File: config.mk
export PLATFORM = asap7
export DESIGN_NAME = fp_divider
export DESIGN_NICKNAME = d
export VERILOG_FILES = /design/src/rtl/fp_pkg.sv /design/src/rtl/fp_div_mant_core.sv /design/src/rtl/fp_divider.sv
export SDC_FILE = /design/constraint.sdc
export NUM_CORES = 1
export LEC_CHECK = 0
export BUFFER_PORTS_ARGS = -buffer_cell BUFx4_ASAP7_75t_R
export CORE_MARGIN = 1.5
export CORE_UTILIZATION = 31
export CORNER = WC
export DETAILED_ROUTE_END_ITERATION = 16
export PLACE_DENSITY = 0.56
export SYNTH_ARGS = -nofsm -noshare
export SYNTH_HDL_FRONTEND = slang
export SYNTH_SLANG_ARGS = --single-unit
export TNS_END_PERCENT = 100
File: constraint.sdc
# times in ps, capacitances in fF
create_clock -name clk -period 580 [get_ports clk]
set_input_delay 0 -clock clk [delete_from_list [all_inputs] [get_ports clk]]
set_output_delay 0 -clock clk [all_outputs]
set_load 2 [all_outputs]
File: src/rtl/fp_pkg.sv
// Shared definitions for the binary32 arithmetic units: format widths,
// special encodings, controller state encoding and done_sig bit positions.
package fp_pkg;

    localparam int unsigned WORD_W  = 32;
    localparam int unsigned EXP_W   = 8;
    localparam int unsigned MAN_W   = 23;
    localparam int unsigned SIG_W   = MAN_W + 1;   // significand incl. hidden bit
    localparam int unsigned QUO_W   = SIG_W + 1;   // quotient incl. integer bit
    localparam int unsigned CNT_W   = 5;           // iteration counter, 0..QUO_W-1
    localparam int unsigned ESUM_W  = 10;          // signed exponent arithmetic width
    localparam int unsigned BIAS    = 127;
    localparam int unsigned EXP_MAX = 255;
    localparam int unsigned DONE_W  = 4;

    localparam logic [WORD_W-1:0] QNAN    = 32'h7FC0_0000;
    localparam logic [WORD_W-1:0] POS_INF = 32'h7F80_0000;

    // done_sig bit indices
    localparam int unsigned DS_DONE = 0;
    localparam int unsigned DS_DIV0 = 1;
    localparam int unsigned DS_OVF  = 2;
    localparam int unsigned DS_UNF  = 3;

    typedef enum logic [2:0] {
        ST_IDLE    = 3'd0,
        ST_CHECK   = 3'd1,
        ST_DIVIDE  = 3'd2,
        ST_NORM    = 3'd3,
        ST_DONE    = 3'd4,
        ST_RELEASE = 3'd5
    } state_e;

    typedef struct packed {
        logic             sign;
        logic [EXP_W-1:0] exponent;
        logic [MAN_W-1:0] mantissa;
    } fp32_t;

    function automatic logic [WORD_W-1:0] signed_inf(input logic s);
        return POS_INF | {s, {(WORD_W-1){1'b0}}};
    endfunction

    function automatic logic [WORD_W-1:0] signed_zero(input logic s);
        return {s, {(WORD_W-1){1'b0}}};
    endfunction

endpackage : fp_pkg

File: src/rtl/fp_div_mant_core.sv
// Iterative restoring divider for 24-bit significands, one quotient bit per
// clock, QUO_W iterations. The first bit produced is the integer bit.
// Ports:
//   clk, rst_n      clock, async active-low reset
//   load_i          start a new division (overrides any division in flight)
//   dividend_i      {1, mantissa A}
//   divisor_i       {1, mantissa B}
//   busy_o          iterations in progress (registered)
//   finished_c_o    combinational: the final iteration happens at this edge
//   quot_o          quotient q[24:0], valid once busy_o has dropped
module fp_div_mant_core
    import fp_pkg::*;
(
    input  logic             clk,
    input  logic             rst_n,
    input  logic             load_i,
    input  logic [SIG_W-1:0] dividend_i,
    input  logic [SIG_W-1:0] divisor_i,
    output logic             busy_o,
    output logic             finished_c_o,
    output logic [QUO_W-1:0] quot_o
);

    logic [SIG_W:0]   rem_q, rem_d;
    logic [SIG_W-1:0] dvs_q, dvs_d;
    logic [QUO_W-1:0] quo_q, quo_d;
    logic [CNT_W-1:0] cnt_q, cnt_d;
    logic             busy_q, busy_d;

    logic [SIG_W+1:0] diff_c;
    logic [SIG_W:0]   rem_nxt_c;
    logic             ge_c;
    logic             last_c;

    // One restoring step: trial subtract, keep on no-borrow, shift left.
    always_comb begin
        diff_c    = {1'b0, rem_q} - {2'b00, dvs_q};
        ge_c      = ~diff_c[SIG_W+1];
        rem_nxt_c = ge_c ? diff_c[SIG_W:0] : rem_q;
        last_c    = busy_q && (cnt_q == CNT_W'(QUO_W - 1));

        rem_d  = rem_q;
        dvs_d  = dvs_q;
        quo_d  = quo_q;
        cnt_d  = cnt_q;
        busy_d = busy_q;

        if (load_i) begin
            rem_d  = {1'b0, dividend_i};
            dvs_d  = divisor_i;
            quo_d  = '0;
            cnt_d  = '0;
            busy_d = 1'b1;
        end else if (busy_q) begin
            quo_d = {quo_q[QUO_W-2:0], ge_c};
            rem_d = rem_nxt_c << 1;
            // Counter parks at its last value rather than wrapping.
            if (last_c) begin
                busy_d = 1'b0;
            end else begin
                cnt_d = cnt_q + CNT_W'(1);
            end
        end
    end

    always_ff @(posedge clk or negedge rst_n) begin
        if (!rst_n) begin
            rem_q  <= '0;
            dvs_q  <= '0;
            quo_q  <= '0;
            cnt_q  <= '0;
            busy_q <= 1'b0;
        end else begin
            rem_q  <= rem_d;
            dvs_q  <= dvs_d;
            quo_q  <= quo_d;
            cnt_q  <= cnt_d;
            busy_q <= busy_d;
        end
    end

    assign busy_o       = busy_q;
    assign finished_c_o = last_c;
    assign quot_o       = quo_q;

endmodule : fp_div_mant_core

File: src/rtl/fp_divider.sv
// Sequential binary32 divider, result = A / B, truncating rounding,
// denormals flushed to zero on input and output.
// Ports:
//   clk, rst_n   clock, async active-low reset
//   A, B         dividend / divisor, sampled when the request is accepted
//   start_sig    request, held high by the requester until done_sig[0]
//   result       quotient, held until the next completion
//   done_sig     {underflow, overflow, div-by-zero, done}; one-cycle pulse
module fp_divider
    import fp_pkg::*;
(
    input  logic              clk,
    input  logic              rst_n,
    input  logic [WORD_W-1:0] A,
    input  logic [WORD_W-1:0] B,
    input  logic              start_sig,
    output logic [WORD_W-1:0] result,
    output logic [DONE_W-1:0] done_sig
);

    state_e              state_q, state_d;
    fp32_t               a_q, a_d;
    fp32_t               b_q, b_d;
    logic                sign_q, sign_d;
    logic [ESUM_W-1:0]   exp_q, exp_d;
    logic [WORD_W-1:0]   pend_res_q, pend_res_d;
    logic [DONE_W-1:0]   pend_done_q, pend_done_d;
    logic [WORD_W-1:0]   result_q, result_d;
    logic [DONE_W-1:0]   done_q, done_d;

    logic                core_load_c;
    logic                core_busy;
    logic                core_fin_c;
    logic [QUO_W-1:0]    core_quo;

    logic a_nan_c, a_inf_c, a_zero_c;
    logic b_nan_c, b_inf_c, b_zero_c;
    logic [ESUM_W-1:0] e_norm_c;
    logic [MAN_W-1:0]  m_norm_c;
    logic              ovf_c, unf_c;

    // The core is loaded straight from the inputs on acceptance so that the
    // CHECK cycle overlaps the first iteration; special operands simply
    // ignore whatever the core produces.
    fp_div_mant_core u_core (
        .clk          (clk),
        .rst_n        (rst_n),
        .load_i       (core_load_c),
        .dividend_i   ({1'b1, A[MAN_W-1:0]}),
        .divisor_i    ({1'b1, B[MAN_W-1:0]}),
        .busy_o       (core_busy),
        .finished_c_o (core_fin_c),
        .quot_o       (core_quo)
    );

    // Operand classification; exponent 0 covers zero and flushed denormals.
    always_comb begin
        a_nan_c  = (a_q.exponent == '1) && (a_q.mantissa != '0);
        a_inf_c  = (a_q.exponent == '1) && (a_q.mantissa == '0);
        a_zero_c = (a_q.exponent == '0);
        b_nan_c  = (b_q.exponent == '1) && (b_q.mantissa != '0);
        b_inf_c  = (b_q.exponent == '1) && (b_q.mantissa == '0);
        b_zero_c = (b_q.exponent == '0);
    end

    // Normalisation of the quotient and range checks on the final exponent.
    always_comb begin
        if (core_quo[QUO_W-1]) begin
            m_norm_c = core_quo[QUO_W-2:1];
            e_norm_c = exp_q;
        end else begin
            m_norm_c = core_quo[MAN_W-1:0];
            e_norm_c = exp_q - ESUM_W'(1);
        end
        ovf_c = $signed(e_norm_c) >= $signed(ESUM_W'(EXP_MAX));
        unf_c = $signed(e_norm_c) <  $signed(ESUM_W'(1));
    end

    // Controller next-state and datapath updates.
    always_comb begin
        state_d     = state_q;
        a_d         = a_q;
        b_d         = b_q;
        sign_d      = sign_q;
        exp_d       = exp_q;
        pend_res_d  = pend_res_q;
        pend_done_d = pend_done_q;
        result_d    = result_q;
        done_d      = '0;
        core_load_c = 1'b0;

        case (state_q)
            ST_IDLE: begin
                if (start_sig) begin
                    a_d         = A;
                    b_d         = B;
                    core_load_c = 1'b1;
                    state_d     = ST_CHECK;
                end
            end

            ST_CHECK: begin
                sign_d = a_q.sign ^ b_q.sign;
                exp_d  = ESUM_W'(a_q.exponent) - ESUM_W'(b_q.exponent) + ESUM_W'(BIAS);
                pend_done_d          = '0;
                pend_done_d[DS_DONE] = 1'b1;
                state_d              = ST_DONE;
                if (a_nan_c || b_nan_c || (a_zero_c && b_zero_c) || (a_inf_c && b_inf_c)) begin
                    pend_res_d = QNAN;
                end else if (b_zero_c && !a_inf_c) begin
                    pend_res_d           = signed_inf(a_q.sign ^ b_q.sign);
                    pend_done_d[DS_DIV0] = 1'b1;
                end else if (a_inf_c) begin
                    pend_res_d = signed_inf(a_q.sign ^ b_q.sign);
                end else if (a_zero_c || b_inf_c) begin
                    pend_res_d = signed_zero(a_q.sign ^ b_q.sign);
                end else begin
                    state_d = ST_DIVIDE;
                end
            end

            ST_DIVIDE: begin
                // !core_busy only guards against ever stalling here.
                if (core_fin_c || !core_busy) begin
                    state_d = ST_NORM;
                end
            end

            ST_NORM: begin
                pend_done_d          = '0;
                pend_done_d[DS_DONE] = 1'b1;
                if (ovf_c) begin
                    pend_res_d          = signed_inf(sign_q);
                    pend_done_d[DS_OVF] = 1'b1;
                end else if (unf_c) begin
                    pend_res_d          = signed_zero(sign_q);
                    pend_done_d[DS_UNF] = 1'b1;
                end else begin
                    pend_res_d = {sign_q, e_norm_c[EXP_W-1:0], m_norm_c};
                end
                state_d = ST_DONE;
            end

            ST_DONE: begin
                result_d = pend_res_q;
                done_d   = pend_done_q;
                state_d  = ST_RELEASE;
            end

            ST_RELEASE: begin
                // A request still held from the last operation must not retrigger.
                if (!start_sig) begin
                    state_d = ST_IDLE;
                end
            end

            default: begin
                state_d = ST_IDLE;
            end
        endcase
    end

    always_ff @(posedge clk or negedge rst_n) begin
        if (!rst_n) begin
            state_q     <= ST_IDLE;
            a_q         <= '0;
            b_q         <= '0;
            sign_q      <= 1'b0;
            exp_q       <= '0;
            pend_res_q  <= '0;
            pend_done_q <= '0;
            result_q    <= '0;
            done_q      <= '0;
        end else begin
            state_q     <= state_d;
            a_q         <= a_d;
            b_q         <= b_d;
            sign_q      <= sign_d;
            exp_q       <= exp_d;
            pend_res_q  <= pend_res_d;
            pend_done_q <= pend_done_d;
            result_q    <= result_d;
            done_q      <= done_d;
        end
    end

    assign result   = result_q;
    assign done_sig = done_q;

endmodule : fp_divider

; After elaboration in Yosys (flattened, before gate mapping)
; Cells that the tools add are included.
[word_totals]
regBits = 230
input_bits = 67
out_inout_bits = 36
wordCells = 105
[op_classes]
addsub = 5
n_lt_le_gt_ge = 2
n_eq_ne = 13
muxes = 37
bitwise_logic = 2
n_reduce_logical = 28
[op_table]
columns = op, count
row1 = 32-bit 2-to-1 mux, 4
row2 = 25-bit 2-to-1 mux, 4
row3 = 32-bit one-hot mux with 2 select lines, 1
row4 = 31-bit 2-to-1 mux, 2
row5 = 23-bit logical NOT, 2
row6 = 23-bit nonzero test, 2
row7 = 25-bit by 24-bit subtractor with 26-bit output, 1
row8 = 24-bit 2-to-1 mux, 1
row9 = 23-bit 2-to-1 mux, 1
row10 = 3-bit 2-to-1 mux, 7
row11 = 3-bit one-hot mux with 6 select lines, 1
row12 = 8-bit == test (second input constant), 2
row13 = 8-bit logical NOT, 2
row14 = 5-bit 2-to-1 mux, 3
row15 = 9-bit by 8-bit adder with 10-bit output (second input constant), 1
row16 = 10-bit by 9-bit greater-or-equal comparator with 1-bit output (second input constant), 1
row17 = 10-bit by 2-bit < comparator with 1-bit output (second input constant), 1
row18 = 1-bit 2-to-1 mux, 10
row19 = 10-bit 2-to-1 mux, 1
row20 = 10-bit by 1-bit subtractor with 10-bit output (second input constant), 1
row21 = 8-bit by 8-bit subtractor with 9-bit output, 1
row22 = 1-bit logical AND, 8
row23 = 2-bit != test (second input constant), 4
row24 = 4-bit one-hot mux with 2 select lines, 1
row25 = other kinds (15), 25

; Depth between registers and ports, before layout
[logic_depth]
word_depth = 8
mapped_depth = 13
ltp_nobuf = 13

; Cells and area by module
; A second synthesis with hierarchy kept.
[hier_totals]
cells_unflattened = 1412
area_unflattened_um2 = 200.329
[modules_own_cells]
columns = module, instances, cells_each, area_per_inst_um2, seq_area_each_um2
row1 = fp_divider, 1, 766, 112.397, 56.862
row2 = fp_div_mant_core, 1, 646, 87.932, 30.326

; Worst setup path after synthesis
; OpenSTA, ideal clock, no wires.
[synth_path]
path_kind = flip-flop to flip-flop
startpoint = register a_q[23] (netlist name)
endpoint = register exp_q[8]
setup_time_ps = 34.8
arrival_ps = 577.6
required_ps = 545.2
slack_ps = -32.3
path_stages_with_launch = 14
n_path_buf = 0
period_less_slack_ps = 612.3
path_cell_list = DFFASRHQNx1 -> INVx1 -> AO211x2 -> AND2x2 -> FAx1 -> MAJx2 -> MAJx2 -> MAJx2 -> MAJx2 -> XNOR2x2 -> INVx1 -> OAI21x1 -> XNOR2x1 -> AO21x1
[synth_between]
elab_chain_len = 2
[synth_rtl]
columns = item, line_no
row1 = from (decl), fp_divider.sv:22  ; fp32_t a_q, a_d;
row2 = from (signal assigned), fp_divider.sv:166  ; a_q <= '0;
row3 = from (signal assigned), fp_divider.sv:176  ; a_q <= a_d;
row4 = 8-bit by 8-bit subtractor with 9-bit output, fp_divider.sv:104  ; exp_d = ESUM_W'(a_q.exponent) - ESUM_W'(b_q.exponent) + ESUM_W'(BIAS);
row5 = 9-bit by 8-bit adder with 10-bit output, fp_divider.sv:104
row6 = to (signal assigned), fp_divider.sv:179  ; exp_q <= exp_d;
row7 = to (decl), fp_divider.sv:25  ; logic [ESUM_W-1:0] exp_q, exp_d;
; No other way between the ends.
; A chain may end at the register's enable or synchronous reset.

; Worst setup path in the final report
[layout_path]
startpoint = register a_q[24] (netlist name)
endpoint = register exp_q[8]
; The elaborated chain is that of the path after synthesis.

==> impl_metrics.yaml <==
run_status:
  status: "complete, but fails checks"
  violations: "negative setup slack"
cts:
  cts_tree: "built"
  cts_root_buf: "BUFx8"
  clk_pin_slew_ps: 20
  cts_sinks: 207
  htreeDepth: 1
  cts_buffers: 15
  clk_path_buf_depth: 3
  clock_latency_ps: 117
setup_path:
  r2r_setup_slack_ps: -12
  endpoint_kind: "flip-flop"
  arrival_ps: 674
  r2r-start: "a_q[24]"
  critPathKind: "flip-flop to flip-flop"
  worstPathMaxFanout: 3
  required_ps: 662
  worstReg2RegEnd: "exp_q[8]"
  start_kind: "flip-flop"
  rr_worst_depth: 13
finish:
  fin_util: 0.4039
  area_growth_pct: 28.98
  fin_nets: 1844
  diodes: 0
  seq_area_um2: 78.47
  final_cells: 1957
  drive_gt1_frac: 0.4386
  fill_cells: 2698
  multiInputGateArea_um2: 84.23
timing:
  skew_ps: 10.11
  setup_viol: 3
  finalCriticalPeriod_ps: 592.4
  timing.hold.ws_ps: 4.862
  hold_viol: 0
  fmax_mhz: 1688
  rsz0062_at_grt: "true"
  slew_violations: 0
  fin_crit_sh: 1.021
  finalWorstSetupSlack_ps: -12.40
  relSlewSlack: 0.3618
  worst_pin_slew_ps: 204.2
power_and_ir_drop:
  leakagePower_nw: 2253
  power_frac_clock: 0.114
  powerDensity_mw_per_mm2: 11250
  ir_worst_vdd_v: 0.003148
  p_comb_frac: 0.619
  switchingPower_uw: 910.1
  power.internal_mw: 1.612
  p_seq_frac: 0.266
  swShare: 0.3605
synthesis:
  netlist.area_leader.share: 0.4510
  yosysTopAreaCell: "DFFASRHQNx1"
  ys_async_sr_fraction: 1.000
  synth_cell_types: 43
  ys.warnings.count: 1
  ys_seq_elements: 207
  netlist_instances: 1204
  yosysSeqAreaShare: 0.4510
  syn_area_um2: 174.0
  syn_avg_cell_area_um2: 0.1445
  synthTopCellsByArea: "DFFASRHQNx1, AO21x1, AND2x2, NAND2x1, XNOR2x2"
  synth_flop_cell: "DFFASRHQNx1"
die:
  ios: 103
  start_util: 0.3132
  rows: 87
  core_um2: 555.6
  fp.dieW_um: 26.69
  die_area_um2: 712.4
  chipHeight_um: 26.69
hold_path:
  hold_path_class: "input pin to flip-flop"
  holdPathEnd: "a_q[25]"
  min_delay_path_depth: 5
  min-delay-start: "A[25]"
placed_design:
  gp_congestion: 0.5410
  dp.cells: 1707
  io_buffer_count: 102
  hpwl_um: 2770
drt:
  totalWireLength_um: 3828
  wl_per_cell_um: 1.956
  drt_pass1_iterations: 4
  first_iter_violations: 262
  viasPerCell: 6.411
  ant_nets: 0
  vias: 12550
  drcViolationCount: 0
global_route:
  grt_overflow_total: 0
  grt_pass1_vias: 11820
  grt_pass1_wl_um: 6062
  grt_max_degree: 83
  grt_usage: 0.06478
run:
  drv_cap: 0
## cells by family (layout without fill, tap and decap cells)
| group | count (synthesis) | in the layout | share of synthesized area |
|---|---|---|---|
| XOR/XNOR | 76 | 76 | 0.07131 |
| other | 1 | 207 | 0.0002514 |
| buffers and inverters | 208 | 581 | 0.06796 |
| adder cells (fa/ha/maj) | 21 | 21 | 0.01668 |
| flip-flops | 207 | 207 | 0.4510 |
| AND/OR/NAND/NOR | 362 | 362 | 0.1880 |
| AO/OA/AOI/OAI | 329 | 329 | 0.2048 |
## cell type report
class | instances | share of cell area
Multi-Input combinational cell | 788 | 0.3753
Sequential cell | 207 | 0.3497
Timing Repair Buffer | 434 | 0.1597
Tie cell | 207 | 0.04035
Clock buffer | 23 | 0.02625
Inverter | 122 | 0.02410
Tap cell | 174 | 0.02261
Clock inverter | 2 | 0.002014
## power by group through the flow
stage                     Sequential, mW  Combinational, mW  Clock [mW]
final                              0.673               1.56       0.288
after global routing               0.685               1.64       0.305
after CTS                          0.673               1.55       0.293
after detailed placement           0.679               1.48           0
after global placement             0.677               1.47           0
after floorplan                    0.685               1.22           0
## through the flow
step	cell area (um^2)	worst slack [ps]	total power, mW	setup TNS [ps]
after global routing	224.4	-26.51	2.631	-90.24
final	224.4	-12.40	2.524	-33.41
after floorplan	183.4	-22.87	1.907	-90.56
after global placement	201.2	-8.631	2.152	-24.40
after detailed placement	201.2	-12.05	2.163	-47.12
after CTS	223.5	-12.74	2.518	-36.18
## cells in the mapped netlist (3+ instances only)
master,number
BUFx2,80
OAI22x1,23
AND2x2,98
OR2x2,14
OA211x2,39
OR4x1,7
AOI21x1,19
MAJx2,19
XNOR2x2,48
OA22x2,5
AO22x1,9
NAND2x1,91
DFFASRHQNx1,207
AO32x1,5
BUFx3,4
AOI221x1,3
AND4x1,21
OR3x1,20
XNOR2x1,15
OA31x2,4
AO221x1,5
NOR2x1,53
OAI21x1,13
AND3x1,42
AO21x1,130
OA21x2,67
INVx1,121
XOR2x2,13
AND5x1,8
## per-layer routing
layer / routed length [um] / up-vias / track usage
M1: - / 4931 / -
M2: 1615 / 7071 / 0.1568
M3: 1870 / 472 / 0.1327
M4: 241 / 72 / 0.01305
M5: 100 / 0 / 0.01215
M6: 0 / 0 / 0
M7: 0 / - / 0
## cell usage in the layout (no fill, tap or decap), types with 11 or more instances in the layout
cell and instances:
NOR2x1 53, TIEHIx1 207, AND3x1 42, BUFx16f 12, OAI21x1 13, BUFx2 311, XOR2x2 13, AND4x1 21
OA21x2 67, XNOR2x1 15, DFFASRHQNx1 207, OR3x1 20, OAI22x1 23, AO21x1 130, AND2x2 97, OA211x2 39
OR2x2 14, AOI21x1 19, INVx1 117, XNOR2x2 48, BUFx4 101, MAJx2 19, NAND2x1 90, BUFx6f 11
## worst max-delay path, cell delays in order, from the launching register on
cell and delay (ps):
DFFASRHQNx1 98, INVx2 23, AO211x2 45, AND2x4 30
FAx1 29, MAJx2 52, MAJx2 47, MAJx2 45
MAJx2 43, XNOR2x2 45, INVx2 13, OAI21x1 17
XNOR2x1 39, AO21x1 30
## what timing repair did
item	CTS	global route
pin swaps	9	15
setup buffers	5	5
endpoints found under the hold margin	171	1
cloned	0	1
hold buffers	213	1
endpoints found under the setup margin	6	17
## sequential cells by signal (all words and copies together), names as in the netlist
name	cells
pend_done_q	4
u_core.cnt_q	5
u_core.rem_q	25
done_sig	4
b_q	31
u_core.dvs_q	2
u_core.quot_o	25
exp_q	10
result	32
a_q	32
sign_q	1
pend_res_q	32
state_q	3
u_core.busy_o	1
## worst max path at each step
stage / cells after the start / from / slack (ps) / to
2_1_floorplan: 13 / a_q[24] / -23 / exp_q[8]
3_3_place_gp: 13 / a_q[24] / -9 / exp_q[7]
4_1_cts: 13 / a_q[24] / -13 / exp_q[8]
6_report: 13 / a_q[24] / -12 / exp_q[8]
5_1_grt: 13 / a_q[24] / -27 / exp_q[8]
3_5_place_dp: 13 / a_q[24] / -12 / exp_q[8]
Power figures use the tool's default switching activity.
